--- src/rtl/iter_muldiv.sv ---
// iter_muldiv: iterative multiply/divide unit. Shift-add multiply (LSB first), restoring divide (MSB first), one bit per cycle.
// Optional signed ops on op[1] are built only when the macro ITER_MULDIV_SIGNED_EN is defined.
module iter_muldiv #(
  parameter int WIDTH = 16
) (
  input  logic             clk,
  input  logic             reset,
  input  logic             start,
  input  logic [1:0]       op,
  input  logic [WIDTH-1:0] a,
  input  logic [WIDTH-1:0] b,
  input  logic             kill,
  output logic             busy,
  output logic             done,
  output logic [WIDTH-1:0] result_lo,
  output logic [WIDTH-1:0] result_hi,
  output logic             div_by_zero
);
  localparam int CW = (WIDTH > 1) ? $clog2(WIDTH) : 1;
  localparam logic [CW-1:0] LAST = CW'(WIDTH - 1);

  typedef enum logic [1:0] {S_IDLE, S_RUN, S_DONE} state_t;

  state_t           state_q;
  logic             busy_q, done_q, dbz_q;
  logic [WIDTH-1:0] res_lo_q, res_hi_q;
  logic [WIDTH-1:0] hi_q, lo_q, mc_q;
  logic             div_q, neg_lo_q, neg_hi_q;
  logic [CW-1:0]    cnt_q;

  logic             is_div, div_zero, a_neg, b_neg;
  logic [WIDTH-1:0] a_mag, b_mag;

  assign is_div   = op[0];
  assign div_zero = is_div && (b == '0);

`ifdef ITER_MULDIV_SIGNED_EN
  assign a_neg = op[1] & a[WIDTH-1];
  assign b_neg = op[1] & b[WIDTH-1];
`else
  logic unused_op_hi;
  assign unused_op_hi = op[1];
  assign a_neg = 1'b0;
  assign b_neg = 1'b0;
`endif

  // The core always works on magnitudes; signs are reapplied when the result is captured.
  assign a_mag = a_neg ? (WIDTH'(0) - a) : a;
  assign b_mag = b_neg ? (WIDTH'(0) - b) : b;

  logic [WIDTH:0]   mul_sum, div_shift;
  logic [WIDTH-1:0] div_diff, hi_step, lo_step;
  logic             div_ge;

  always_comb begin
    mul_sum   = {1'b0, hi_q} + (lo_q[0] ? {1'b0, mc_q} : '0);
    div_shift = {hi_q, lo_q[WIDTH-1]};
    div_ge    = (div_shift >= {1'b0, mc_q});
    div_diff  = div_shift[WIDTH-1:0] - mc_q;
    hi_step   = mul_sum[WIDTH:1];
    lo_step   = {mul_sum[0], lo_q[WIDTH-1:1]};
    if (div_q) begin
      hi_step = div_ge ? div_diff : div_shift[WIDTH-1:0];
      lo_step = {lo_q[WIDTH-2:0], div_ge};
    end
  end

  logic [2*WIDTH-1:0] prod, prod_fix;
  logic [WIDTH-1:0]   fin_lo, fin_hi;

  always_comb begin
    prod     = {hi_step, lo_step};
    prod_fix = neg_lo_q ? ((2*WIDTH)'(0) - prod) : prod;
    {fin_hi, fin_lo} = prod_fix;
    if (div_q) begin
      fin_lo = neg_lo_q ? (WIDTH'(0) - lo_step) : lo_step;
      fin_hi = neg_hi_q ? (WIDTH'(0) - hi_step) : hi_step;
    end
  end

  always_ff @(posedge clk) begin
    if (reset) begin
      state_q  <= S_IDLE;
      busy_q   <= 1'b0;
      done_q   <= 1'b0;
      dbz_q    <= 1'b0;
      res_lo_q <= '0;
      res_hi_q <= '0;
      hi_q     <= '0;
      lo_q     <= '0;
      mc_q     <= '0;
      div_q    <= 1'b0;
      neg_lo_q <= 1'b0;
      neg_hi_q <= 1'b0;
      cnt_q    <= '0;
    end else if (kill) begin
      state_q <= S_IDLE;
      busy_q  <= 1'b0;
      done_q  <= 1'b0;
      cnt_q   <= '0;
    end else begin
      case (state_q)
        S_IDLE, S_DONE: begin
          done_q  <= 1'b0;
          state_q <= S_IDLE;
          if (start) begin
            if (div_zero) begin
              // Divide by zero bypasses the iteration and completes immediately.
              state_q  <= S_DONE;
              done_q   <= 1'b1;
              res_lo_q <= '1;
              res_hi_q <= a;
              dbz_q    <= 1'b1;
            end else begin
              state_q  <= S_RUN;
              busy_q   <= 1'b1;
              cnt_q    <= '0;
              hi_q     <= '0;
              lo_q     <= is_div ? a_mag : b_mag;
              mc_q     <= is_div ? b_mag : a_mag;
              div_q    <= is_div;
              neg_lo_q <= a_neg ^ b_neg;
              neg_hi_q <= is_div ? a_neg : (a_neg ^ b_neg);
            end
          end
        end
        S_RUN: begin
          hi_q  <= hi_step;
          lo_q  <= lo_step;
          cnt_q <= cnt_q + CW'(1);
          if (cnt_q == LAST) begin
            state_q  <= S_DONE;
            busy_q   <= 1'b0;
            done_q   <= 1'b1;
            res_lo_q <= fin_lo;
            res_hi_q <= fin_hi;
            dbz_q    <= 1'b0;
            cnt_q    <= '0;
          end
        end
        default: begin
          state_q <= S_IDLE;
          busy_q  <= 1'b0;
          done_q  <= 1'b0;
        end
      endcase
    end
  end

  assign busy        = busy_q;
  assign done        = done_q;
  assign result_lo   = res_lo_q;
  assign result_hi   = res_hi_q;
  assign div_by_zero = dbz_q;

endmodule
--- config.mk ---
export PLATFORM = asap7
export DESIGN_NAME = iter_muldiv
export DESIGN_NICKNAME = d
export VERILOG_FILES = /design/src/rtl/iter_muldiv.sv
export SDC_FILE = /design/constraint.sdc
export NUM_CORES = 1
export LEC_CHECK = 0
export BUFFER_PORTS_ARGS = -buffer_cell BUFx4_ASAP7_75t_R
export CORE_MARGIN = 2
export CORE_UTILIZATION = 50
export CORNER = TC
export CTS_BUF_LIST = BUFx4_ASAP7_75t_R BUFx8_ASAP7_75t_R
export DETAILED_ROUTE_END_ITERATION = 16
export PLACE_DENSITY = 0.72
export SLEW_MARGIN = 10
export SYNTH_ARGS = -nofsm -noshare
export SYNTH_HDL_FRONTEND = slang
export SYNTH_SLANG_ARGS = --single-unit
export TNS_END_PERCENT = 1
--- constraint.sdc ---
# times in ps, capacitances in fF
create_clock -name clk -period 670 [get_ports clk]
set_input_delay 0 -clock clk [delete_from_list [all_inputs] [get_ports clk]]
set_output_delay 0 -clock clk [all_outputs]
set_load 2 [all_outputs]
After elaboration in Yosys (flattened, before gate mapping). Index checks and enable logic that the tools add are counted.

Flip-flop bits (word level): 90. Bits in latches: 0. RAM bits: 0. Bits in read-only memories: 0. Bits of input ports: 38. Output and inout port bits: 35. Word-level logic and storage cells: 74. Memories: 0.

$add $sub $neg: 3. Multipliers: 0. Div/mod/pow operators: 0. Magnitude comparators: 1. Eq/ne operators: 7. Shift operators: 0. Mux-type cells: 39. Bitwise gates (word level): 2. Reduce and logical (&&, ||, !) cells: 11.

Operators with widths (count): $mux 16 (16); $pmux 16 s2 (4); $add 16x16->17 (1); $ge 17x16->1 (1); $logic_not 16->1 (1); $sub 16x16->16 (1); $mux 4 (3); $mux 1 (8); $ne 2x2->1 const B (4); $pmux 4 s2 (1); $reduce_and 4->1 (2); $mux 2 (3); $pmux 1 s2 (3); $reduce_and 3->1 (2); $reduce_and 5->1 (1); $add 4x1->4 const B (1); $eq 4x4->1 const B (1); $pmux 2 s2 (1); $reduce_or 2->1 (2); $eq 2x1->1 const B (1); $eq 2x2->1 const B (1); $logic_not 2->1 (1); $not 1->1 (2); $reduce_bool 2->1 (1); $logic_and 1x1->1 (1).

Logic depth before layout (Yosys ltp). Gate-level depths: netlist of run 1.

Depth in word-level cells: 5. Gate-level depth with buffers: 14. Mapped depth without buffers: 12.

Least setup slack after synthesis of run 1. Ideal clock, no wire load.

Path kind: register -> register. From: register lo_q[0]. To: register hi_q[11]. Library setup time: 20.6 ps. Data arrival time: 457.0 ps. Required time: 649.4 ps. Path slack: 192.4 ps. Stages on the path, launching flop included: 15. Path through: DFFHQNx1 BUFx4f BUFx3 BUFx2 NOR2x1 FAx1 OA21x2 OA33x2 AOI221x1 AND3x1 OA33x2 XNOR2x2 NAND2x1 OA211x2 AO32x1.

Longest elaborated chain between the ends: 4.

Ends and longest elaborated chain: start: declaration (RTL line 27) `logic [WIDTH-1:0] hi_q, lo_q, mc_q;`; start signal: assignment (RTL line 119) `lo_q <= is_div ? a_mag : b_mag;`; start signal: assignment (RTL line 129) `lo_q <= lo_step;`; $mux 16 (RTL line 56) `mul_sum = {1'b0, hi_q} + (lo_q[0] ? {1'b0, mc_q} : '0);`; $add 16x16->17 (RTL line 56); $mux 16 (RTL line 62) `if (div_q) begin`; $pmux 16 s2 (RTL line 102) `case (state_q)`; end signal: assignment (RTL line 128) `hi_q <= hi_step;`; end: declaration (RTL line 27).

Every way passes these cells. A chain may end at the register's enable or synchronous reset.

Final worst setup path of run 1.
From: register hi_q[0]. To: register hi_q[11].

Longest elaborated chain between the ends: 4. Elaborated cells on any way between the ends: 6. Classes of those cells: add/sub (2); order compare (1); mux (3).

Ends and longest elaborated chain: $sub 16x16->16 / $ge 17x16->1 (equally long branches) (RTL line 59, 58); $mux 16 (RTL line 63) `hi_step = div_ge ? div_diff : div_shift[WIDTH-1:0];`; $mux 16 * (RTL line 62); $pmux 16 s2 * (RTL line 102).

Mark *: on every way between the ends. The rest lies on a longest branch, timed or not.

==> results_dict.tcl, run 1 <==
set metrics [dict create \
    grt_pass1_vias 7913 \
    syn_area_um2 111 \
    die_area_um2 358 \
    cts_tree "done" \
    fin_tns_setup_ps 0 \
    ys_seq_area_share_pct 23.3 \
    io_buffers 71 \
    synth_common_cells "INVx1, DFFHQNx1, OA211x2" \
    skew_ps 4.79 \
    synth_top_area_share_pct 23.3 \
    routed_wl_um 2800 \
    maxCapViolCount 0 \
    slew_headroom_pct 16.5 \
    grt.overflow.total 0 \
    htree_levels 3 \
    max_freq_mhz 2110 \
    status "finished clean" \
    syn_area_per_cell_um2 0.118 \
    clkTransAtPathRegs_ps 31 \
    irDropWorstVdd_uv 1200 \
    hold_viol 0 \
    rr_worst_depth 12 \
    r2r_end "hi_q[11]$_SDFFE_PP0P_" \
    nNetsFinal 1076 \
    setup_violations 0 \
    place_congestion 0.586 \
    cts.sinks 89 \
    cts_buffers 9 \
    synth_nets 982 \
    drc 0 \
    p_total_mw 0.384 \
    drtIter0Drc 215 \
    critPathRequiredTime_ps 725 \
    dr.pass1.iters 4 \
    placed_cell_area_um2 116 \
    syn_inst 942 \
    yosys_warnings 1 \
    fin_util_pct 57.0 \
    stdcell_count 1148 \
    vias_per_cell 7.86 \
    hpwl_um 1970 \
    yosysUniqueCellTypes 47 \
    setup_slack_ps 196 \
    cts_root_buffer "BUFx4" \
    vias 9027 \
    ff_latch_area_um2 26.0 \
    postRouteAntennaNets 0 \
    power.density_nw_per_um2 3110 \
    postSynth.asyncResetShare_pct 0 \
    yosysMostFrequentCell "INVx1" \
    ioPinCount 73 \
    rsz0062_at_grt "false" \
    cp_slowest_cell "DFFHQNx1" \
    worstSkewPairLatency_ps 68 \
    worstMarginPinSlew_ps 267 \
    grt_pass1_wl_um 4280 \
    cpMostUsedCell "OA33x2" \
    min_to "lo_q[1]$_SDFFE_PP0P_" \
    grt_max_degree 49 \
    synth_area_leaders "DFFHQNx1, OA211x2, XNOR2x2, AND2x2, OA21x2" \
    power_leakage_nw 121 \
    finalCritPeriodShare_pct 70.8 \
    area_growth_syn_to_layout_pct 11.1 \
    min_from "b[1]" \
    maxSlewViolCount 0 \
    yosys.area.top_type "DFFHQNx1" \
    die_h_um 18.9 \
    antenna_cells 0 \
    final_area_um2 123 \
    yosys_register_bits 89 \
    finalCriticalPeriod_ps 474 \
    coreArea_um2 217 \
    placed_cells 1054 \
    end_kind "flip-flop" \
    cts-resized-gates 0 \
    r2r_slack_ps 196 \
    hold_path.class "input port to flip-flop" \
    grtUsageTotal_pct 9.16 \
    hold-worst-slack_ps 1.13 \
    crit_chain "OR2x2 -> NOR2x1 -> FAx1 -> OA21x2 -> OA33x2 -> AOI221x1 -> AND3x1 -> OA33x2 -> XNOR2x2 -> NAND2x1 -> OA211x2 -> AO32x1" \
    cp-start-kind "flip-flop" \
    initial_utilization_pct 51.3 \
    num_rows 54 \
    fp.dieW_um 18.9 \
    place_worst_setup_slack_ps 199 \
    clockBufferDepth 2 \
    nFillCells 1127 \
    cp_slowest_stage_delay_ps 73 \
    whs_path_depth 5 \
    layout-drive-gt1-share_pct 46.3 \
    timing.rr.start "hi_q[0]$_SDFFE_PP0P_" \
    multi_input_area_um2 73.6 \
    arrival_ps 529 \
    crit_type "flip-flop to flip-flop" \
    cp_max_fo 5 \
    synthFlopType "DFFHQNx1" \
    avgRoutedWirePerCell_um 2.44 \
]
==> layer usage <==
| layer | routed length, um | up-vias | global-route usage [%] |
|---|---|---|---|
| M7 | 0 | - | 0 |
| M6 | 0 | 0 | 0 |
| M5 | 74 | 0 | 1.98 |
| M4 | 283 | 57 | 2.37 |
| M3 | 1350 | 540 | 18.2 |
| M2 | 1090 | 4963 | 21.9 |
| M1 | - | 3467 | - |
==> registers in the layout, summed over array words and instances, names as in the netlist, 2 cells and up <==
signal / cells
cnt_q: 4
result_hi: 16
state_q: 2
mc_q: 16
lo_q: 16
hi_q: 16
result_lo: 16
==> report_power, final <==
group / switching [mW] / internal (mW)
clock: 0.0616 / 0.0288
combinational: 0.0576 / 0.0607
sequential: 0.0102 / 0.165
total: 0.129 / 0.255
==> worst max path at each step <==
stage | startpoint | to | slack, ps
after floorplan | lo_q[0]$_SDFFE_PP0P_ | hi_q[11]$_SDFFE_PP0P_ | 192
after global placement | hi_q[0]$_SDFFE_PP0P_ | hi_q[11]$_SDFFE_PP0P_ | 201
after detailed placement | hi_q[0]$_SDFFE_PP0P_ | hi_q[11]$_SDFFE_PP0P_ | 199
after CTS | hi_q[0]$_SDFFE_PP0P_ | result_hi[13]$_SDFFE_PP0P_ | 198
after global routing | hi_q[0]$_SDFFE_PP0P_ | result_hi[13]$_SDFFE_PP0P_ | 181
final | hi_q[0]$_SDFFE_PP0P_ | hi_q[11]$_SDFFE_PP0P_ | 196
==> placed cells by master, fill, tap and decap left out, drive strengths merged, types with 3 or more instances in the layout <==
cell	n
AND2	70
AND3	20
AND4	3
AO21	64
AO211	6
AO22	14
AO221	6
AO31	4
AO32	34
AOI21	10
AOI211	23
AOI221	5
BUF	164
DFFHQN	89
INV	130
MAJ	7
NAND2	64
NOR2	37
NOR3	4
OA21	60
OA211	76
OA22	4
OAI21	11
OAI22	4
OR2	17
OR3	41
OR4	6
XNOR2	48
XOR2	5
==> area by class of cell <==
class / count / share of cell area, %
multi-input cells: 656 / 59.6
clock inverters: 6 / 0.590
flip-flops and latches: 89 / 21.0
repair buffers: 155 / 10.9
clock buffers: 9 / 0.744
well taps: 108 / 2.55
inverters: 125 / 4.52
==> cell families after synthesis <==
family,Yosys count,share of synthesized area [%]
AO/OA/AOI/OAI,328,35.6
XOR/XNOR,53,7.71
adder cells (fa/ha/maj),9,1.19
buffers and inverters,197,10.4
flip-flops,89,23.3
AND/OR/NAND/NOR,266,21.7
==> repair_timing <==
item,in CTS,in global routing
hold buffers,77,1
endpoints found under the hold margin,45,1
setup buffers,0,0
==> worst max-delay path: cells and delay by family, from the launching register on <==
| kind | cells | cell delay (ps) |
|---|---|---|
| AOI/OAI and AO/OA | 6 | 205 |
| xor gates and xnor gates | 1 | 35 |
| and+or+nand+nor | 4 | 111 |
| DFF | 1 | 73 |
| adders and majority gates | 1 | 36 |
No activity file was read; power rests on OpenSTA's default activity.
==> run 2, diff against run 1 <==
- PLACE_DENSITY: 0.72 -> 0.75
- clock period: 670 -> 410 ps (I/O delays scaled with it)
==> run 2 against run 1 <==
  * The run now ends with setup timing unresolved
  * Sequential share of layout area down 1.1 points
  * Global-route usage up 0.46 points
  * Sequential power up 61%
  * Total power up 69%
  * Combinational power up 81%
  * Register-to-register slack worse by 200 ps
  * Sequential cell count unchanged
  * Critical path depth down 1
  * Cell count up 6.2%
  * Largest power group unchanged
  * Highest routed layer is now M6
==> results_dict.tcl, run 2 (same netlist as run 1, synthesis figures left out) <==
set metrics [dict create \
    cts_tree "done" \
    mostFrequentLayoutCells "INVx1, DFFHQNx1, BUFx4, OA211x2, BUFx3" \
    stdcell_count 1219 \
    final_common_cell "INVx1" \
    crit_type "flip-flop to flip-flop" \
    maxSlewViolCount 0 \
    placed_cell_area_um2 122 \
    grt_max_degree 48 \
    power.density_nw_per_um2 4970 \
    coreArea_um2 217 \
    grtUsageTotal_pct 9.61 \
    cts_root_buffer "BUFx4" \
    die_area_um2 358 \
    cp_max_fo 4 \
    rsz0062_at_grt "true" \
    irDropWorstVdd_uv 2150 \
    p_total_mw 0.649 \
    final_area_um2 130 \
    whs_path_depth 5 \
    cpMostUsedCell "OA33x2" \
    status "complete, but fails checks" \
    vias 9488 \
    hold_viol 0 \
    drtIter0Drc 252 \
    min_to "mc_q[11]$_SDFFE_PP0P_" \
    htree_levels 3 \
    slew_headroom_pct 46.0 \
    place_worst_setup_slack_ps -16.4 \
    antenna_cells 0 \
    layout-drive-gt1-share_pct 50.4 \
    end_kind "flip-flop" \
    skew_ps 4.31 \
    setup_slack_ps -6.91 \
    cp_slowest_cell "DFFHQNx2" \
    worstSkewPairLatency_ps 68 \
    io_buffers 71 \
    cp-start-kind "flip-flop" \
    dr.pass1.iters 4 \
    nNetsFinal 1147 \
    hold-worst-slack_ps 1.27 \
    critPathRequiredTime_ps 466 \
    finalCritPeriodShare_pct 102 \
    rr_worst_depth 11 \
    grt_pass1_wl_um 4490 \
    place_congestion 0.603 \
    r2r_end "hi_q[11]$_SDFFE_PP0P_" \
    ioPinCount 73 \
    routed_wl_um 2920 \
    cp_slowest_stage_delay_ps 81 \
    arrival_ps 473 \
    power_leakage_nw 136 \
    worstMarginPinSlew_ps 173 \
    clkTransAtPathRegs_ps 29 \
    setup_violations 5 \
    avgRoutedWirePerCell_um 2.40 \
    grt.overflow.total 0 \
    placed_cells 1123 \
    clockBufferDepth 2 \
    fin_util_pct 60.3 \
    area_growth_syn_to_layout_pct 17.4 \
    max_freq_mhz 2400 \
    fp.dieW_um 18.9 \
    cts_buffers 9 \
    initial_utilization_pct 51.3 \
    die_h_um 18.9 \
    vias_per_cell 7.78 \
    maxCapViolCount 0 \
    hpwl_um 2220 \
    hold_path.class "input port to flip-flop" \
    crit_chain "NOR2x2 -> FAx1 -> OA21x2 -> OA33x2 -> AOI221x1 -> AND3x2 -> OA33x2 -> XNOR2x2 -> NAND2x1 -> OA211x2 -> AO32x1" \
    timing.rr.start "lo_q[0]$_SDFFE_PP0P_" \
    failed_checks "setup timing" \
    num_rows 54 \
    cts.sinks 89 \
    drc 0 \
    r2r_slack_ps -7 \
    fin_tns_setup_ps -19.5 \
    min_from "b[11]" \
    grt_pass1_vias 8388 \
    postRouteAntennaNets 0 \
    finalCriticalPeriod_ps 417 \
]
## run 2: worst max-delay path by stage
stage,from,end,slack [ps]
after global placement,lo_q[0]$_SDFFE_PP0P_,hi_q[11]$_SDFFE_PP0P_,-10
after CTS,mc_q[0]$_SDFFE_PP0P_,hi_q[11]$_SDFFE_PP0P_,-6
after global routing,hi_q[0]$_SDFFE_PP0P_,hi_q[11]$_SDFFE_PP0P_,-17
final,lo_q[0]$_SDFFE_PP0P_,hi_q[11]$_SDFFE_PP0P_,-7
after detailed placement,lo_q[0]$_SDFFE_PP0P_,hi_q[11]$_SDFFE_PP0P_,-16
after floorplan,lo_q[0]$_SDFFE_PP0P_,hi_q[11]$_SDFFE_PP0P_,-27
## run 2: critical path: cells and delay by family (launching register included)
kind,cells,cell delay [ps]
AO/OA/AOI/OAI,6,186
flip-flops,1,81
AND/OR/NAND/NOR,3,68
XOR/XNOR,1,35
adder cells (fa/ha/maj),1,33
## run 2: cell type report
type	instances	area, um2
clock buffers	10	1.09
clock inverters	5	0.685
fillers	1122	86.0
inverters	125	5.58
multi-input cells	656	73.8
flip-flops and latches	89	26.0
well taps	108	3.15
repair buffers	226	20.1
## run 2: repair_timing
item,4_1_cts,5_1_grt
hold endpoints to repair,46,4
gates cloned,0,0
hold buffers,71,3
pin swaps,3,4
resized for setup,3,7
setup buffers,7,0
endpoints found under the setup margin,11,11
## run 2: layer usage
metal  global-route usage (%)  vias to the layer above  wire length (um)
M5                       1.66                        2                62
M2                       21.5                     5072              1020
M3                       20.0                      727              1440
M4                       3.27                       74               395
M1                          -                     3613                 -
M7                          0                        -                 0
M6                          0                        0                 1
## run 2: power by group
part / leakage (nW) / internal [mW] / switching [mW]
Clock: 1.89 / 0.0548 / 0.0987
Sequential: 19.9 / 0.270 / 0.0120
Combinational: 114 / 0.110 / 0.102
Total: 136 / 0.436 / 0.213
==> run 3, diff against run 2 <==
--- a/config.mk
+++ b/config.mk
@@ -13,3 +13,4 @@
 export DETAILED_ROUTE_END_ITERATION = 16
-export PLACE_DENSITY = 0.75
+export PLACE_DENSITY = 0.74
+export REMOVE_ABC_BUFFERS = 1
 export SLEW_MARGIN = 10
==> constraint.sdc (replaced) <==
# times in ps, capacitances in fF
create_clock -name clk -period 410 [get_ports clk]
set_input_delay 20.5 -clock clk [delete_from_list [all_inputs] [get_ports clk]]
set_output_delay 20.5 -clock clk [all_outputs]
set_load 2 [all_outputs]
==> run 3 against run 2 <==
  * The flow still finishes with violations (setup timing)
  * Largest cell class unchanged
  * Critical path depth is 1 higher
  * Non-clock buffer count is 54 lower
  * Combinational power is 5% lower
  * Via count is 3.6% lower
==> results_dict.tcl, run 3 (same netlist as run 1, synthesis figures left out) <==
set metrics [dict create \
    status "complete, but fails checks" \
    failed_checks "setup timing" \
    setup_violations 2 \
    cp_slowest_cell "DFFHQNx1" \
    clockBufferDepth 2 \
    ioPinCount 73 \
    die_h_um 18.9 \
    antenna_cells 0 \
    fin_util_pct 58.4 \
    finalCriticalPeriod_ps 413 \
    vias 9142 \
    routed_wl_um 2810 \
    layout-drive-gt1-share_pct 47.4 \
    rsz0062_at_grt "true" \
    maxCapViolCount 0 \
    cpMostUsedCell "OA33x2" \
    min_to "mc_q[1]$_SDFFE_PP0P_" \
    cp.buffers_inverters 0 \
    drtIter0Drc 197 \
    cp-start-kind "flip-flop" \
    num_rows 54 \
    cp_slowest_stage_delay_ps 57 \
    grt_pass1_vias 8079 \
    place_congestion 0.608 \
    finalCritPeriodShare_pct 101 \
    io_buffers 71 \
    setup_slack_ps -2.62 \
    coreArea_um2 217 \
    mostFrequentLayoutCells "INVx1, DFFHQNx1, BUFx4, OA211x2, BUFx3" \
    whs_path_depth 4 \
    clkTransAtPathRegs_ps 29 \
    grt_pass1_wl_um 4300 \
    vias_per_cell 7.84 \
    area_growth_syn_to_layout_pct 13.8 \
    postRouteAntennaNets 0 \
    worstMarginPinSlew_ps 243 \
    timing.rr.start "hi_q[0]$_SDFFE_PP0P_" \
    skew_ps 4.67 \
    wl_m3_um 1370 \
    maxSlewViolCount 0 \
    nNetsFinal 1093 \
    grt.overflow.total 0 \
    critPathRequiredTime_ps 464 \
    cp_max_fo 4 \
    final_common_cell "INVx1" \
    min_from "b[1]" \
    crit_type "flip-flop to flip-flop" \
    wl_m2_um 1090 \
    drc 0 \
    power_leakage_nw 132 \
    fin_tns_setup_ps -5.03 \
    crit_chain "OR2x2 -> NOR2x1 -> FAx1 -> OA21x2 -> OA33x2 -> AOI221x1 -> AND3x2 -> OA33x2 -> XNOR2x2 -> NAND2x1 -> OA211x2 -> AO32x1" \
    grt_max_degree 34 \
    rr_worst_depth 12 \
    stdcell_count 1166 \
    hold_path.class "input port to flip-flop" \
    die_area_um2 358 \
    cts.sinks 89 \
    hold_viol 0 \
    cp_top_family "compound AO/OA/AOI/OAI gates" \
    avgRoutedWirePerCell_um 2.41 \
    r2r_end "hi_q[11]$_SDFFE_PP0P_" \
    worstSkewPairLatency_ps 68 \
    hpwl_um 2160 \
    max_freq_mhz 2420 \
    cts_tree "done" \
    arrival_ps 467 \
    r2r_slack_ps -3 \
    fp.dieW_um 18.9 \
    p_total_mw 0.643 \
    placed_cells 1132 \
    grtUsageTotal_pct 9.16 \
    cts_buffers 9 \
    slew_headroom_pct 24.2 \
    end_kind "flip-flop" \
    htree_levels 3 \
    dr.pass1.iters 4 \
    hold-worst-slack_ps 3.30 \
    initial_utilization_pct 51.3 \
    nFillCells 1171 \
    irDropWorstVdd_uv 2130 \
    cts_root_buffer "BUFx4" \
    wl_m4_um 292 \
    power.density_nw_per_um2 5080 \
]
-- run 3: changes by cell type in the layout (fill, tap and decap cells not counted), moves of 2 or more --
cell,before,now
DFFHQNx1,85,89
DFFHQNx2,4,0
NOR2x1,33,35
NOR2x2,4,2
BUFx2,74,17
INVx6,0,2
BUFx6f,4,7
-- run 3: worst max-delay path by stage --
stage / startpoint / slack [ps] / cells past startpoint / to
floorplan: lo_q[0]$_SDFFE_PP0P_ / -125 / 11 / hi_q[11]$_SDFFE_PP0P_
global placement: hi_q[0]$_SDFFE_PP0P_ / -18 / 12 / hi_q[11]$_SDFFE_PP0P_
detailed placement: hi_q[0]$_SDFFE_PP0P_ / -21 / 12 / hi_q[11]$_SDFFE_PP0P_
CTS: hi_q[0]$_SDFFE_PP0P_ / -0.5 / 12 / hi_q[11]$_SDFFE_PP0P_
global route: mc_q[0]$_SDFFE_PP0P_ / -12 / 12 / hi_q[11]$_SDFFE_PP0P_
finish: hi_q[0]$_SDFFE_PP0P_ / -3 / 12 / hi_q[11]$_SDFFE_PP0P_
-- run 3: per-layer routing --
metal  vias up  share of wire, %  global-route usage (%)
M7           -                 0                       0
M6           0                 0                       0
M5           0               2.0                    1.70
M4          58                10                    2.76
M3         556                49                    18.6
M2        5026                39                    21.2
M1        3502                 -                       -
-- run 3: cell type report --
type / count / area, um2 / share of cell area (%)
Multi-Input combinational cell: 656 / 73.8 / 58.3
Tap cell: 108 / 3.15 / 2.49
Timing Repair Buffer: 172 / 16.4 / 12.9
Clock buffer: 11 / 1.20 / 0.945
Sequential cell: 89 / 26.0 / 20.5
Clock inverter: 5 / 0.481 / 0.380
Inverter: 125 / 5.58 / 4.42
-- run 3: metrics by stage --
| step | area (um2) | setup slack (ps) |
|---|---|---|
| finish | 126 | -2.62 |
| global route | 126 | -11.9 |
| detailed placement | 123 | -20.6 |
| CTS | 126 | -0.547 |
| floorplan | 105 | -125 |
| global placement | 123 | -17.8 |
-- run 3: repair_timing --
| item | CTS | global route |
|---|---|---|
| resized for setup | 4 | 3 |
| hold buffers | 9 | 8 |
| pin swaps | 8 | 3 |
| setup buffers | 1 | 0 |
| setup endpoints to repair | 8 | 13 |
| gates cloned | 0 | 0 |
| endpoints found under the hold margin | 22 | 9 |
-- run 3: power breakdown --
group	total, mW	switching (mW)	leakage, nW	internal (mW)
combinational	0.203	0.0996	110	0.104
clock	0.158	0.0991	2.02	0.0590
sequential	0.281	0.0114	19.7	0.270
total	0.643	0.210	132	0.433
-- run 3: worst min-delay path, delay by kind of cell --
kind | cells | cell delay, ps
buf+inv | 2 | 31
compound gates | 2 | 35
